$ cat src/rtl/datapath_pkg.sv
// Shared definitions for the SCSI byte-lane packer: FSM encoding, direction codes and lane slicing.
package datapath_pkg;

  typedef enum logic [2:0] {
    S_IDLE   = 3'd0,
    S_PACK   = 3'd1,
    S_PUSH   = 3'd2,
    S_LOAD   = 3'd3,
    S_UNPACK = 3'd4
  } state_e;

  localparam logic DIR_S2F = 1'b0;
  localparam logic DIR_F2S = 1'b1;

  // Widest word / beat the slicing helper handles; callers zero-extend and truncate.
  localparam int unsigned MaxWordW = 64;
  localparam int unsigned MaxScsiW = 16;

  // Returns the lane'th scsi_w-wide slice of a word_w-wide word, lane 0 at the MSBs.
  function automatic logic [MaxScsiW-1:0] lane_sel(input logic [MaxWordW-1:0] word,
                                                   input int unsigned        word_w,
                                                   input int unsigned        scsi_w,
                                                   input int unsigned        lane);
    return MaxScsiW'(word >> (word_w - (lane + 1) * scsi_w));
  endfunction

endpackage

$ cat src/rtl/datapath_lane_ctr.sv
// Lane counter for the packer: loadable, wraps LANES-1 -> 0, flags the last lane.
module datapath_lane_ctr #(
  parameter int unsigned LANES = 4,
  parameter int unsigned CntW  = 2
) (
  input  logic            clk_i,
  input  logic            rst_ni,
  input  logic            load_i,
  input  logic [CntW-1:0] load_val_i,
  input  logic            inc_i,
  output logic [CntW-1:0] cnt_o,
  output logic            last_o
);

  logic [CntW-1:0] cnt_q, cnt_d;

  assign last_o = (cnt_q == CntW'(LANES - 1));
  assign cnt_o  = cnt_q;

  // Load has priority over increment; increment wraps after the last lane.
  always_comb begin
    cnt_d = cnt_q;
    if (load_i) begin
      cnt_d = load_val_i;
    end else if (inc_i) begin
      cnt_d = last_o ? '0 : cnt_q + CntW'(1);
    end
  end

  // Counter state.
  always_ff @(posedge clk_i or negedge rst_ni) begin
    if (!rst_ni) begin
      cnt_q <= '0;
    end else begin
      cnt_q <= cnt_d;
    end
  end

endmodule

$ cat src/rtl/datapath_scsi_packer.sv
// SCSI <-> FIFO pack/unpack datapath with valid/ready on both sides.
// Optional odd-parity per byte on the SCSI port when SCSI_PARITY_EN is defined.
module datapath_scsi_packer
  import datapath_pkg::*;
#(
  parameter int unsigned SCSI_W = 8,
  parameter int unsigned WORD_W = 32
) (
  input  logic                CLK,
  input  logic                _RST,
  input  logic                DIR,
  input  logic                START,
  input  logic [1:0]          START_BO,
  input  logic                FLUSH,
  input  logic [SCSI_W-1:0]   SCSI_DIN,
  input  logic                SCSI_DIN_VLD,
  output logic                SCSI_DIN_RDY,
  output logic [SCSI_W-1:0]   SCSI_DOUT,
  output logic                SCSI_DOUT_VLD,
  input  logic                SCSI_DOUT_RDY,
  output logic [WORD_W-1:0]   FIFO_ID,
  output logic [WORD_W/8-1:0] FIFO_BE,
  output logic                FIFO_ID_VLD,
  input  logic                FIFO_ID_RDY,
  input  logic [WORD_W-1:0]   FIFO_OD,
  input  logic                FIFO_OD_VLD,
  output logic                FIFO_OD_RDY,
`ifdef SCSI_PARITY_EN
  input  logic [SCSI_W/8-1:0] SCSI_DIN_P,
  output logic [SCSI_W/8-1:0] SCSI_DOUT_P,
`endif
  output logic                BUSY,
  output logic                PERR
);

  localparam int unsigned LANES  = WORD_W / SCSI_W;
  localparam int unsigned CntW   = (LANES > 1) ? $clog2(LANES) : 1;
  localparam int unsigned BeW    = WORD_W / 8;
  localparam int unsigned BeLane = SCSI_W / 8;

  state_e              state_q, state_d;
  logic [WORD_W-1:0]   fifo_id_q, fifo_id_d;
  logic [BeW-1:0]      be_q, be_d;
  logic [WORD_W-1:0]   buf_q, buf_d;
  logic [SCSI_W-1:0]   dout_q, dout_d;
  logic                dout_vld_q, dout_vld_d;
  logic                flush_push_q, flush_push_d;
  logic                perr_q, perr_d;
  logic                din_rdy_q, din_rdy_d;
  logic                od_rdy_q, od_rdy_d;
  logic                id_vld_q, id_vld_d;
  logic                busy_q, busy_d;

  logic [CntW-1:0]     lane_q, lane_nxt, start_lane, ctr_load_val;
  logic                lane_last, ctr_load, ctr_inc;
  logic                din_acc, dout_acc, od_acc, par_bad;
  logic [31:0]         pack_sh, be_sh;
  logic [WORD_W-1:0]   lane_mask, lane_data;
  logic [BeW-1:0]      lane_be;
  logic [SCSI_W-1:0]   sel_load, sel_next;

  datapath_lane_ctr #(
    .LANES (LANES),
    .CntW  (CntW)
  ) u_lane_ctr (
    .clk_i      (CLK),
    .rst_ni     (_RST),
    .load_i     (ctr_load),
    .load_val_i (ctr_load_val),
    .inc_i      (ctr_inc),
    .cnt_o      (lane_q),
    .last_o     (lane_last)
  );

  // With 16-bit beats the byte offset's LSB is dropped.
  assign start_lane = CntW'(START_BO >> (SCSI_W / 16));
  assign lane_nxt   = lane_q + CntW'(1);

  assign din_acc  = SCSI_DIN_VLD & din_rdy_q;
  assign dout_acc = SCSI_DOUT_RDY & dout_vld_q;
  assign od_acc   = FIFO_OD_VLD & od_rdy_q;

  // Big-endian lane placement for packing.
  assign pack_sh   = (LANES - 1 - 32'(lane_q)) * SCSI_W;
  assign be_sh     = (LANES - 1 - 32'(lane_q)) * BeLane;
  assign lane_mask = WORD_W'({SCSI_W{1'b1}}) << pack_sh;
  assign lane_data = WORD_W'(SCSI_DIN) << pack_sh;
  assign lane_be   = BeW'({BeLane{1'b1}}) << be_sh;

  assign sel_load = SCSI_W'(lane_sel(MaxWordW'(FIFO_OD), WORD_W, SCSI_W, 32'(lane_q)));
  assign sel_next = SCSI_W'(lane_sel(MaxWordW'(buf_q), WORD_W, SCSI_W, 32'(lane_nxt)));

`ifdef SCSI_PARITY_EN
  // Odd parity: each byte plus its parity bit must hold an odd number of ones.
  always_comb begin
    par_bad = 1'b0;
    for (int b = 0; b < BeLane; b++) begin
      if (!(^{SCSI_DIN[b*8 +: 8], SCSI_DIN_P[b]})) par_bad = 1'b1;
    end
  end

  // Parity for the registered write beat.
  always_comb begin
    SCSI_DOUT_P = '0;
    for (int b = 0; b < BeLane; b++) begin
      SCSI_DOUT_P[b] = ~(^dout_q[b*8 +: 8]);
    end
  end
`else
  assign par_bad = 1'b0;
`endif

  // FSM next state, datapath updates and next values of the registered handshake outputs.
  always_comb begin
    state_d      = state_q;
    fifo_id_d    = fifo_id_q;
    be_d         = be_q;
    buf_d        = buf_q;
    dout_d       = dout_q;
    dout_vld_d   = dout_vld_q;
    flush_push_d = flush_push_q;
    perr_d       = perr_q;
    ctr_load     = 1'b0;
    ctr_load_val = start_lane;
    ctr_inc      = 1'b0;

    unique case (state_q)
      S_IDLE: begin
        if (START) begin
          ctr_load   = 1'b1;
          perr_d     = 1'b0;
          fifo_id_d  = '0;
          be_d       = '0;
          dout_vld_d = 1'b0;
          state_d    = (DIR == DIR_F2S) ? S_LOAD : S_PACK;
        end
      end
      S_PACK: begin
        if (din_acc) begin
          fifo_id_d = (fifo_id_q & ~lane_mask) | lane_data;
          be_d      = be_q | lane_be;
          ctr_inc   = 1'b1;
          if (par_bad) perr_d = 1'b1;
        end
        if (FLUSH) begin
          // A beat accepted alongside FLUSH still counts toward the partial word.
          if (din_acc || (be_q != '0)) begin
            flush_push_d = 1'b1;
            state_d      = S_PUSH;
          end else begin
            state_d = S_IDLE;
          end
        end else if (din_acc && lane_last) begin
          flush_push_d = 1'b0;
          state_d      = S_PUSH;
        end
      end
      S_PUSH: begin
        if (FIFO_ID_RDY) begin
          fifo_id_d    = '0;
          be_d         = '0;
          ctr_load     = 1'b1;
          ctr_load_val = '0;
          state_d      = flush_push_q ? S_IDLE : S_PACK;
        end
      end
      S_LOAD: begin
        if (FLUSH) begin
          state_d = S_IDLE;
        end else if (od_acc) begin
          buf_d      = FIFO_OD;
          dout_d     = sel_load;
          dout_vld_d = 1'b1;
          state_d    = S_UNPACK;
        end
      end
      S_UNPACK: begin
        if (dout_acc) begin
          ctr_inc = 1'b1;
          if (lane_last) begin
            dout_vld_d = 1'b0;
            state_d    = S_LOAD;
          end else begin
            dout_d = sel_next;
          end
        end
        if (FLUSH) begin
          dout_vld_d = 1'b0;
          state_d    = S_IDLE;
        end
      end
      default: state_d = S_IDLE;
    endcase

    din_rdy_d = (state_d == S_PACK);
    od_rdy_d  = (state_d == S_LOAD);
    id_vld_d  = (state_d == S_PUSH);
    busy_d    = (state_d != S_IDLE);
  end

  // All state and registered outputs.
  always_ff @(posedge CLK or negedge _RST) begin
    if (!_RST) begin
      state_q      <= S_IDLE;
      fifo_id_q    <= '0;
      be_q         <= '0;
      buf_q        <= '0;
      dout_q       <= '0;
      dout_vld_q   <= 1'b0;
      flush_push_q <= 1'b0;
      perr_q       <= 1'b0;
      din_rdy_q    <= 1'b0;
      od_rdy_q     <= 1'b0;
      id_vld_q     <= 1'b0;
      busy_q       <= 1'b0;
    end else begin
      state_q      <= state_d;
      fifo_id_q    <= fifo_id_d;
      be_q         <= be_d;
      buf_q        <= buf_d;
      dout_q       <= dout_d;
      dout_vld_q   <= dout_vld_d;
      flush_push_q <= flush_push_d;
      perr_q       <= perr_d;
      din_rdy_q    <= din_rdy_d;
      od_rdy_q     <= od_rdy_d;
      id_vld_q     <= id_vld_d;
      busy_q       <= busy_d;
    end
  end

  assign SCSI_DIN_RDY  = din_rdy_q;
  assign SCSI_DOUT     = dout_q;
  assign SCSI_DOUT_VLD = dout_vld_q;
  assign FIFO_ID       = fifo_id_q;
  assign FIFO_BE       = be_q;
  assign FIFO_ID_VLD   = id_vld_q;
  assign FIFO_OD_RDY   = od_rdy_q;
  assign BUSY          = busy_q;
  assign PERR          = perr_q;

endmodule

$ cat config.mk
export PLATFORM = ihp-sg13g2
export DESIGN_NAME = datapath_scsi_packer
export DESIGN_NICKNAME = d
export VERILOG_FILES = /design/src/rtl/datapath_pkg.sv /design/src/rtl/datapath_lane_ctr.sv /design/src/rtl/datapath_scsi_packer.sv
export SDC_FILE = /design/constraint.sdc
export NUM_CORES = 1
export LEC_CHECK = 0
export ABC_AREA = 1
export BUFFER_PORTS_ARGS = -buffer_cell sg13g2_buf_1
export CORE_MARGIN = 35
export CORE_UTILIZATION = 40
export DETAILED_ROUTE_END_ITERATION = 10
export HOLD_SLACK_MARGIN = 0.1
export PLACE_DENSITY = 0.71
export REMOVE_ABC_BUFFERS = 1
export SETUP_SLACK_MARGIN = 0.1
export SYNTH_ARGS = -nofsm -noshare
export SYNTH_HDL_FRONTEND = slang
export SYNTH_SLANG_ARGS = --single-unit
$ cat constraint.sdc
create_clock -name CLK -period 2.3 [get_ports CLK]
set_input_delay 0.46 -clock CLK [delete_from_list [all_inputs] [get_ports CLK]]
set_output_delay 0.46 -clock CLK [all_outputs]
set_load 0.1 [all_outputs]
Word-level counts from Yosys, hierarchy flattened
Index checks and enable logic that the tools add are counted.
- bits in registers: 87
- output and inout port bits: 50
- $add $sub $neg: 6
- reductions and logical operators: 15
- mux-type cells: 47
- shift-type cells: 5
- bitwise operators: 8
- equality and inequality tests: 18
- operators by type and width (kind ; number):
    32-bit 2-to-1 mux ; 3
    32-bit one-hot mux with 3 select lines ; 1
    32-bit by 32-bit right shift with 8-bit output ; 2
    32-bit AND ; 1
    8-bit 2-to-1 mux ; 4
    32-bit NOT ; 1
    32-bit OR ; 1
    1-bit by 32-bit << shifter with 4-bit output (first input constant) ; 1
    8-bit by 32-bit << shifter with 32-bit output ; 1
    8-bit by 32-bit << shifter with 32-bit output (first input constant) ; 1
    3-bit 2-to-1 mux ; 9
    8-bit one-hot mux with 2 select lines ; 1
    3-bit one-hot mux with 5 select lines ; 1
    1-bit 2-to-1 mux ; 14
    2-bit 2-to-1 mux ; 7
    2-bit != test (second input constant) ; 7
    6-bit by 6-bit subtractor with 7-bit output (first input constant) ; 2
    3-bit by 2-bit equality test with 1-bit output (second input constant) ; 4
    4-bit 2-to-1 mux ; 3
    4-bit one-hot mux with 3 select lines ; 1
    3-bit nonzero test ; 3
    2-bit by 1-bit adder with 3-bit output (second input constant) ; 2
    3-bit by 1-bit equality test with 1-bit output (second input constant) ; 2
    3-bit != test (second input constant) ; 2
    other kinds (19) ; 25

Longest topological paths before layout
Gate-level depths: netlist of the first run.
- word-level depth: 7
- mapped depth: 11

Modules after synthesis
From an unflattened synthesis of the first run, not the netlist that was laid out.
- cell total of the unflattened synthesis: 610
- area, all modules: 9057.2 um2
- by module, submodules not included (module ; area each (um2) ; sequential area each (um2) ; cells an instance ; times used):
    datapath_scsi_packer ; 8815.9 ; 4164.0 ; 592 ; 1
    datapath_lane_ctr ; 241.3 ; 98.0 ; 18 ; 1

Least setup slack after synthesis of the first run
No wires, ideal clock.
- path type: in2reg
- start: input START
- end: register be_q[3], in the netlist FIFO_BE[3]
- arrival: 1.057 ns
- setup time: 0.120 ns
- cell stages on the path: 9
- setup slack: 1.124 ns
- path buffers: 3
- path through: nand3_1 > buf_4 > nand2_2 > a21oi_2 > buf_8 > buf_16 > nor2_2 > nor2_1 > nor2_1
- cells in the longest elaborated chain, start to end: 2
- RTL lines (what ; line ; text):
    start, declared ; datapath_scsi_packer.sv:12 ; input logic START,
    2-bit != test (no line) ; - ;
    4-bit AND reduction (no line) ; - ;
    end signal, assigned ; datapath_scsi_packer.sv:206 ; be_q <= '0;
    end signal, assigned ; datapath_scsi_packer.sv:219 ; be_q <= be_d;
    end, declared ; datapath_scsi_packer.sv:43 ; logic [BeW-1:0] be_q, be_d;
Every way passes these cells.
A chain may end at the register's enable or synchronous reset.

Worst setup path in the final report of the first run
- start: register u_lane_ctr.cnt_q[0], in the netlist u_lane_ctr.cnt_o[0]
- end: register fifo_id_q[28], in the netlist FIFO_ID[28]
- cells in the longest elaborated chain, start to end: 7
- elaborated cells on any way between the ends: 8
- those cells by class: 1 x add/sub; 2 x shift; 2 x mux; 3 x bitwise
- RTL lines (what ; line ; text):
    start, declared ; datapath_lane_ctr.sv:15 ; logic [CntW-1:0] cnt_q, cnt_d;
    start signal, assigned ; datapath_lane_ctr.sv:35 ; cnt_q <= cnt_d;
    2-bit by 2-bit subtractor with 3-bit output * ; datapath_scsi_packer.sv:84 ; assign pack_sh = (LANES - 1 - 32'(lane_q)) * SCSI_W;
    8-bit by 32-bit << shifter with 32-bit output ; datapath_scsi_packer.sv:86 ; assign lane_mask = WORD_W'({SCSI_W{1'b1}}) << pack_sh;
    32-bit NOT ; datapath_scsi_packer.sv:140 ; fifo_id_d = (fifo_id_q & ~lane_mask) | lane_data;
    32-bit AND ; datapath_scsi_packer.sv:140 ;
    32-bit OR * ; datapath_scsi_packer.sv:140 ;
    32-bit 2-to-1 mux * ; datapath_scsi_packer.sv:139 ; if (din_acc) begin
    32-bit one-hot mux with 3 select lines * ; datapath_scsi_packer.sv:127 ; unique case (state_q)
    end signal, assigned ; datapath_scsi_packer.sv:218 ; fifo_id_q <= fifo_id_d;
    end, declared ; datapath_scsi_packer.sv:42 ; logic [WORD_W-1:0] fifo_id_q, fifo_id_d;
Mark *: on every way between the ends. The rest lies on a longest branch, timed or not. The select of a mux whose other input is x is not followed.

==> qor.yml, run 1 <==
violations: "fanout limit"
setup.worst_path.end_class: "flip-flop"
io_buffers: 99
clock_skew_ns: 0.0127
cts_buffer_depth: 2
synthesis.area_um2: 8040
antenna_found_initial: 0
cap_violations: 0
tritoncts: "built"
die_h_um: 212
crit_path_top_delay_cell: "dfrbpq_1"
root_buffer: "buf_8"
rsz0062_at_grt: "no"
layout.area.seq_um2: 3920
drv_slew: 0
worstSetupPathType: "reg2reg"
drive_gt1_frac: 0.0498
fin_crit_sh: 0.640
final_common_cell: "buf_1"
dr_wl_metal3_um: 8910
clkLatencyLatePin_ns: 0.30
grt_usage: 0.0575
use_metal3: 0.0975
crit_top_cell: "buf_1"
vias: 4048
seq_area_frac_synth: 0.488
synth_seq_cells: 80
final_cell_mix: "buf_1, nand2_1, dfrbpq_1"
arrival_ns: 1.63
fillers: 1103
required_ns: 2.46
io-pin-count: 101
status: "finished with violations"
placed_cells: 646
hold_viol: 0
p_per_area_nw_per_um2: 691
grt_pass1_wl_um: 29200
design.core.area_um2: 19300
pre_cts_slack_ns: 0.718
cp_slowest_stage_delay_ns: 0.21
drt_first_iter_violations: 175
reg2reg_slack_ns: 0.83
setup_tns_ns: 0
cts_buffers: 17
post-cts-setup-buffers: 0
ant_nets: 0
fmax_mhz: 680
path_clk_slew_ns: 0.03
syn_area_per_cell_um2: 15.2
drv_fanout: 1
vias_per_cell: 6.11
layout_setup_ws_ns: 0.828
initial_core_util: 0.417
cts_resized: 0
wirelength_um: 19200
cp_max_fo: 8
drtPass1Iterations: 5
holdBufCountCts: 0
use_metal2: 0.136
cp_cell_sequence: "buf_1, nor2_1, inv_1, buf_1, buf_1, a22oi_1, nand2b_1, o21ai_1"
period_needed_ns: 1.47
wl_per_cell_um: 28.9
worst_slew_pin_slew_ns: 0.460
vdd_drop_max_uv: 23900
htreeDepth: 4
yosysWarnings: 1
gp_congestion: 0.518
clock_sinks: 80
stdcell_count: 663
metal4_usage: 0
overflow: 0
grt_max_degree: 17
drc_errors: 0
chipWidth_um: 212
netlist_instances: 530
antenna_cells: 0
rows: 36
power.total_uw: 6480
fin_hold_ws_ns: 0.291
p_leak_uw: 0.674
start_kind: "flip-flop"
ys_types: 30
grt_pass1_vias: 4187
area_growth_pct: 16.6
multi_input_area_um2: 3380
taps: 0
wl_metal2_um: 9670
maxSlewHeadroom: 0.816
dp_hpwl_um: 15700
hold_path.class: "reg2reg"
nNetsFinal: 716
busiest_layer: "Metal2"
wl_metal4_um: 595
die_area_um2: 44800
finalSetupViolCount: 0
[worst max-delay path: cells and delay by family, from the launching register on]
family / cells / cell delay (ns)
compound gates: 2 / 0.21
buf+inv: 4 / 0.67
flops: 1 / 0.21
simple gates: 2 / 0.26
[synthesized netlist by cell type]
master	n	area, um2
a21o_1	20	254
nor2_1	39	283
a21oi_1	19	172
nor4_1	1	10.9
a21oi_2	2	29.0
dfrbpq_1	80	3920
o21ai_1	59	535
buf_4	7	102
nand2b_2	1	14.5
nand3_1	36	327
nor3_2	1	16.3
nand2b_1	10	90.7
a22oi_1	15	163
and2_1	5	45.4
nand2_2	4	43.5
nor3_1	7	63.5
inv_2	2	14.5
buf_16	1	45.4
buf_1	8	58.1
nor2_2	5	54.4
inv_1	32	174
nand3b_1	1	12.7
mux2_1	12	218
nand4_1	1	10.9
nor2b_1	17	154
nand2_1	122	885
tielo	1	7.26
buf_8	9	212
buf_2	12	109
inv_4	1	10.9
[area by class of cell]
cell class,instances,area share
flip-flops and latches,80,0.418
multi-input cells,377,0.361
repair buffers,153,0.119
clock buffers,17,0.0800
inverters,35,0.0213
tie cells,1,0.000775
[cells by family (layout without fill, tap and decap cells)]
logic type	Yosys count	count (layout)	synth area share
and+or+nand+nor	250	250	0.250
AOI/OAI and AO/OA	115	115	0.144
DFF	80	80	0.488
buffers and inverters	72	205	0.0903
muxes	12	12	0.0271
other	1	1	0.000903
[routing by layer]
metal | share of wire | vias to the layer above
Metal4 | 0.031 | 2
Metal5 | 0.00068 | -
Metal2 | 0.50 | 1857
Metal3 | 0.46 | 111
Metal1 | - | 2078
[registers in the layout, summed over array words and instances (netlist names)]
register / cells
flush_push_q: 1
state_q: 3
FIFO_ID: 32
SCSI_DOUT: 8
FIFO_BE: 4
SCSI_DOUT_VLD: 1
u_lane_ctr.cnt_o: 2
FIFO_OD_RDY: 1
BUSY: 1
buf_q: 25
FIFO_ID_VLD: 1
SCSI_DIN_RDY: 1
[where the power goes]
part	internal (uW)	switching [uW]
Sequential	2450	179
Clock	1040	447
Combinational	525	1840
[worst paths after layout]
check | startpoint | end | cells after the start
setup / recovery | u_lane_ctr.cnt_o[0] | FIFO_ID[28] | 8
hold / removal | SCSI_DOUT[2] | SCSI_DOUT[2] | 2
setup reg to reg | u_lane_ctr.cnt_o[0] | FIFO_ID[28] | 8
hold reg to reg | SCSI_DOUT[2] | SCSI_DOUT[2] | 2
max in group asynchronous | _RST | FIFO_ID[20] | 3
min in group asynchronous | _RST | BUSY | 1
[per-stage QoR]
stage | util | cell area [um2]
after floorplan | - | 7510
after detailed placement | 0.447 | 8620
after global placement | 0.447 | 8620
final | 0.486 | 9370
after global routing | 0.486 | 9370
after CTS | 0.486 | 9370
Note: power is estimated with default switching activity, not from simulation.
==> inputs of run 2 (changes only) <==
Settings changed: ABC_AREA 1 to 0, PLACE_DENSITY 0.71 to 0.72.
Clock period 2.3 ns to 1.5 ns, I/O delays scaled along.
==> run 2 against run 1 <==
Compared with the run above: the run still ends with fanout limit unresolved; clock-buffer cell count unchanged; final cell count decreased by 29%; setup slack got worse by 0.60 ns; synthesized cell count decreased by 37%; largest power group unchanged; critical endpoint is now SCSI_DOUT[4]; sequential power increased by 47%.
==> qor.yml, run 2 <==
status: "finished with violations"
violations: "fanout limit"
drc_errors: 0
rsz0062_at_grt: "no"
maxSlewHeadroom: 0.817
multi_input_area_um2: 2810
die_h_um: 203
dp_hpwl_um: 12800
yosysWarnings: 1
finalCoreUtilization: 0.487
drv_slew: 0
synth_top_area_frac: 0.558
r2r-end: "SCSI_DOUT[4]"
holdBufCountCts: 0
root_buffer: "buf_4"
p_per_area_nw_per_um2: 875
post-cts-setup-buffers: 0
area_growth_pct: 17.5
chipWidth_um: 203
pwr-share-clk: 0.183
dr_wl_metal3_um: 6490
taps: 0
clkLatencyLatePin_ns: 0.33
vias: 2930
highest_layer: "Metal4"
drt_first_iter_violations: 117
gp_congestion: 0.524
power.total_uw: 7220
drtPass1Iterations: 4
pre_cts_slack_ns: 0.0905
reg2reg_from: "u_lane_ctr.cnt_o[1]"
swShare: 0.275
period_needed_ns: 1.27
design.core.area_um2: 17000
rows: 34
reg2reg_slack_ns: 0.23
wirelength_um: 15500
grt_pass1_wl_um: 23100
arrival_ns: 1.48
layout.area.seq_um2: 3920
wl_per_cell_um: 33.0
reg2regPathDepth: 5
ys.flop_type: "dfrbpq_1"
hold_end: "u_lane_ctr.cnt_o[0]"
layout_setup_ws_ns: 0.229
overflow: 0
initial_core_util: 0.414
cts_buffers: 17
final_cell_mix: "buf_1, dfrbpq_1, mux2_1"
vdd_drop_max_uv: 5430
clock_sinks: 80
hold_path.class: "in2reg"
path_clk_slew_ns: 0.03
yosysMostFrequentCell: "dfrbpq_1"
seq_area_frac_synth: 0.558
drv_fanout: 1
die_area_um2: 41000
p_comb_frac: 0.283
setup_tns_ns: 0
nNetsFinal: 524
start_kind: "flip-flop"
required_ns: 1.71
cp_max_fo: 8
synthesis.area_um2: 7020
htreeDepth: 4
yosys-top-cells-count: "dfrbpq_1, mux2_1, nand2_1, a21oi_1, and2_1"
io_buffers: 99
min_from: "START_BO[0]"
p_leak_uw: 0.588
grt_usage: 0.0507
grt_max_degree: 17
ant_nets: 0
antenna_found_initial: 0
antenna_cells: 0
wl_metal4_um: 378
critPathLaunch: "u_lane_ctr.cnt_o[1]"
worst_slew_pin_slew_ns: 0.459
seqPwrFrac: 0.534
fin_crit_sh: 0.847
fillers: 971
fmax_mhz: 787
ys_types: 31
tritoncts: "built"
io-pin-count: 101
cts_buffer_depth: 2
synth_top_area_cell: "dfrbpq_1"
largest_register_ffs: 32
hold_viol: 0
netlist_instances: 336
syn_area_per_cell_um2: 20.9
cts_resized: 0
vias_per_cell: 6.22
p_int_uw: 5240
setup.worst_path.end_class: "flip-flop"
hold_depth: 3
synth_area_leaders: "dfrbpq_1, mux2_1, nand2_1"
clock_skew_ns: 0.00332
cap_violations: 0
finalSetupViolCount: 0
p_sw_uw: 1980
drive_gt1_frac: 0.0701
wl_metal2_um: 8670
worstSetupPathType: "reg2reg"
grt_pass1_vias: 3043
synth_seq_cells: 80
final_common_cell: "buf_1"
run 2: cell types whose count changed after synthesis, sizes merged, moves of 4 or more:
cell | previous run | this run
mux4 | 0 | 9
nand2 | 126 | 53
inv | 35 | 10
nor2b | 17 | 3
nor2 | 44 | 5
o21ai | 59 | 14
mux2 | 12 | 57
nand2b | 11 | 4
and2 | 5 | 20
buf | 37 | 21
a21o | 20 | 2
a22oi | 15 | 9
nand3 | 36 | 6
nor3 | 8 | 4
run 2: power groups by stage:
stage	registers, uW	clock network [uW]	logic [uW]
2_1_floorplan	4490	0	935
3_3_place_gp	3880	0	2030
3_5_place_dp	3890	0	2050
4_1_cts	3860	1360	2060
5_1_grt	3900	1430	2180
6_report	3860	1320	2040
run 2: area by class of cell:
type	instances	area share
clock buffer	17	0.0475
inverter	10	0.00659
multi-input combinational	224	0.341
sequential	80	0.475
tie	1	0.000879
timing repair buffer	139	0.129
run 2: critical path, cell delays in order, from the launching register on:
cell and delay, ns:
dfrbpq_1 0.29, buf_1 0.31, mux2_1 0.23, a22oi_1 0.09, o21ai_1 0.10, mux2_1 0.13
run 2: cells by family (layout without fill, tap and decap cells):
| kind of cell | count (synthesis) | in the layout | synth area share |
|---|---|---|---|
| and+or+nand+nor | 109 | 109 | 0.137 |
| DFF | 80 | 80 | 0.558 |
| muxes | 66 | 66 | 0.196 |
| AOI/OAI and AO/OA | 48 | 48 | 0.0653 |
| buffers and inverters | 31 | 166 | 0.0408 |
| other | 1 | 1 | 0.00103 |
| xor gates and xnor gates | 1 | 1 | 0.00207 |
run 2: how the worst max path moves through the flow:
stage	end	slack, ns
4_1_cts	SCSI_DOUT[4]	0.10
6_report	SCSI_DOUT[4]	0.23
2_1_floorplan	SCSI_DOUT[0]	-0.05
5_1_grt	SCSI_DOUT[4]	0.15
3_5_place_dp	SCSI_DOUT[4]	0.09
3_3_place_gp	SCSI_DOUT[2]	0.18
run 2: per-layer routing:
layer / vias to the layer above / track usage
Metal2: 1353 / 0.133
Metal3: 58 / 0.0762
Metal4: 0 / 0
Metal5: - / 0
Metal1: 1519 / -
run 2: stage by stage:
| stage | hold slack (ns) | instances | instance area, um2 |
|---|---|---|---|
| after floorplan | 0.262 | 315 | 6790 |
| after global placement | 0.275 | 454 | 7860 |
| after detailed placement | 0.282 | 454 | 7860 |
| after CTS | 0.139 | 471 | 8250 |
| after global routing | 0.128 | 471 | 8260 |
| final | 0.156 | 471 | 8260 |
==> inputs of run 3 (changes only) <==
Settings changed: PLACE_DENSITY 0.72 to 0.75.
Clock period 1.5 ns to 1.15 ns, I/O delays scaled along.
==> run 3 against run 2 <==
Compared with the run above: the flow still finishes with violations (fanout limit); non-clock buffer count grew 63; first-iteration DRC count is 98% higher; final area grew 14%; wire length increased by 14%; critical path depth up 1; critical path type unchanged.
==> qor.yml, run 3 (synthesized netlist as in run 2, its figures left out) <==
vias_per_cell: 6.16
p_per_area_nw_per_um2: 1070
cp_max_fo: 8
grt_max_degree: 17
clkLatencyLatePin_ns: 0.33
setup.worst_path.end_class: "flip-flop"
violations: "fanout limit"
finalCoreUtilization: 0.556
grt_pass1_wl_um: 25000
worst_slew_pin_slew_ns: 0.239
vdd_drop_max_uv: 11000
ant_nets: 0
grt_usage: 0.0545
start_kind: "flip-flop"
largest_register_ffs: 32
initial_core_util: 0.414
tritoncts: "built"
gp_congestion: 0.523
arrival_ns: 1.32
finalSetupViolCount: 0
clock_sinks: 80
drc_errors: 0
required_ns: 1.36
root_buffer: "buf_4"
rsz0062_at_grt: "yes"
drive_gt1_frac: 0.305
io-pin-count: 101
drv_slew: 0
fmax_mhz: 901
die_h_um: 203
drtPass1Iterations: 4
io_buffers: 99
drv_fanout: 1
cap_violations: 0
final_cell_mix: "buf_1, dfrbpq_1, buf_2"
design.core.area_um2: 17000
worstSetupPathType: "reg2reg"
hold_viol: 0
chipWidth_um: 203
die_area_um2: 41000
fillers: 896
antenna_found_initial: 0
cp_slowest_stage_delay_ns: 0.23
path_clk_slew_ns: 0.03
grt_pass1_vias: 3355
wl_per_cell_um: 33.2
status: "finished with violations"
taps: 0
fin_hold_ws_ns: 0.121
nNetsFinal: 587
clock_skew_ns: 0.00259
fin_crit_sh: 0.966
area_growth_pct: 34.4
maxSlewHeadroom: 0.905
vias: 3292
p_leak_uw: 0.541
crit_path_top_delay_cell: "nor4_2"
drt_first_iter_violations: 232
cts_buffers: 17
crit_buf_inv: 2
hold_path.class: "in2reg"
cp_cell_sequence: "buf_2, nor4_2, nand2_2, buf_8, mux2_1, and2_1"
wirelength_um: 17700
cp_top_family: "simple AND/OR/NAND/NOR gates"
period_needed_ns: 1.11
htreeDepth: 4
cts_buffer_depth: 2
setup_tns_ns: 0
antenna_cells: 0
rows: 34
dp_hpwl_um: 13500
final_common_cell: "buf_1"
overflow: 0
==> run 3: repair_timing <==
item | 4_1_cts | 5_1_grt
hold buffers | 17 | 6
setup buffers | 5 | 20
gates cloned | 0 | 0
hold endpoints to repair | 17 | 6
endpoints found under the setup margin | 66 | 73
resized for setup | 22 | 55
pin swaps | 5 | 32
==> run 3: path summary, 6_finish.rpt <==
check	startpoint	end	slack (ns)	cells after the start
worst max-delay path	state_q[1]	FIFO_ID[21]	0.04	6
worst min-delay path	FIFO_OD[9]	buf_q[9]	0.12	2
worst max register to register	state_q[1]	FIFO_ID[21]	0.04	6
worst min register to register	flush_push_q	flush_push_q	0.29	2
max in group asynchronous	_RST	FIFO_ID[20]	0.57	3
min in group asynchronous	_RST	FIFO_ID[31]	0.28	2
==> run 3: per-layer routing <==
layer | GRT usage | wire (um) | vias to the layer above
Metal1 | - | - | 1651
Metal2 | 0.145 | 10500 | 1575
Metal3 | 0.0774 | 6820 | 66
Metal4 | 0.00261 | 427 | 0
Metal5 | 0 | 0 | -
==> run 3: stage by stage <==
step	setup WS (ns)	total power (uW)	area, um2	cells
2_1_floorplan	-0.400	7080	6790	315
3_3_place_gp	0.0297	7920	8150	469
3_5_place_dp	0.00671	8000	8150	469
4_1_cts	0.0449	9880	8950	508
5_1_grt	-0.00300	10500	9440	534
6_report	0.0396	10100	9440	534
==> run 3: layout make-up <==
class                           count  area [um2]  area share
Timing Repair Buffer              202        2050       0.217
Tie cell                            1        7.26    0.000769
Sequential cell                    80        3930       0.416
Multi-Input combinational cell    224        3000       0.318
Inverter                           10        56.2     0.00596
Clock buffer                       17         392      0.0415
==> run 3: power breakdown <==
group	switching (uW)	total (uW)	internal, uW
Clock	703	1750	1050
Sequential	285	5060	4780
Combinational	1840	3280	1430
Total	2830	10100	7260
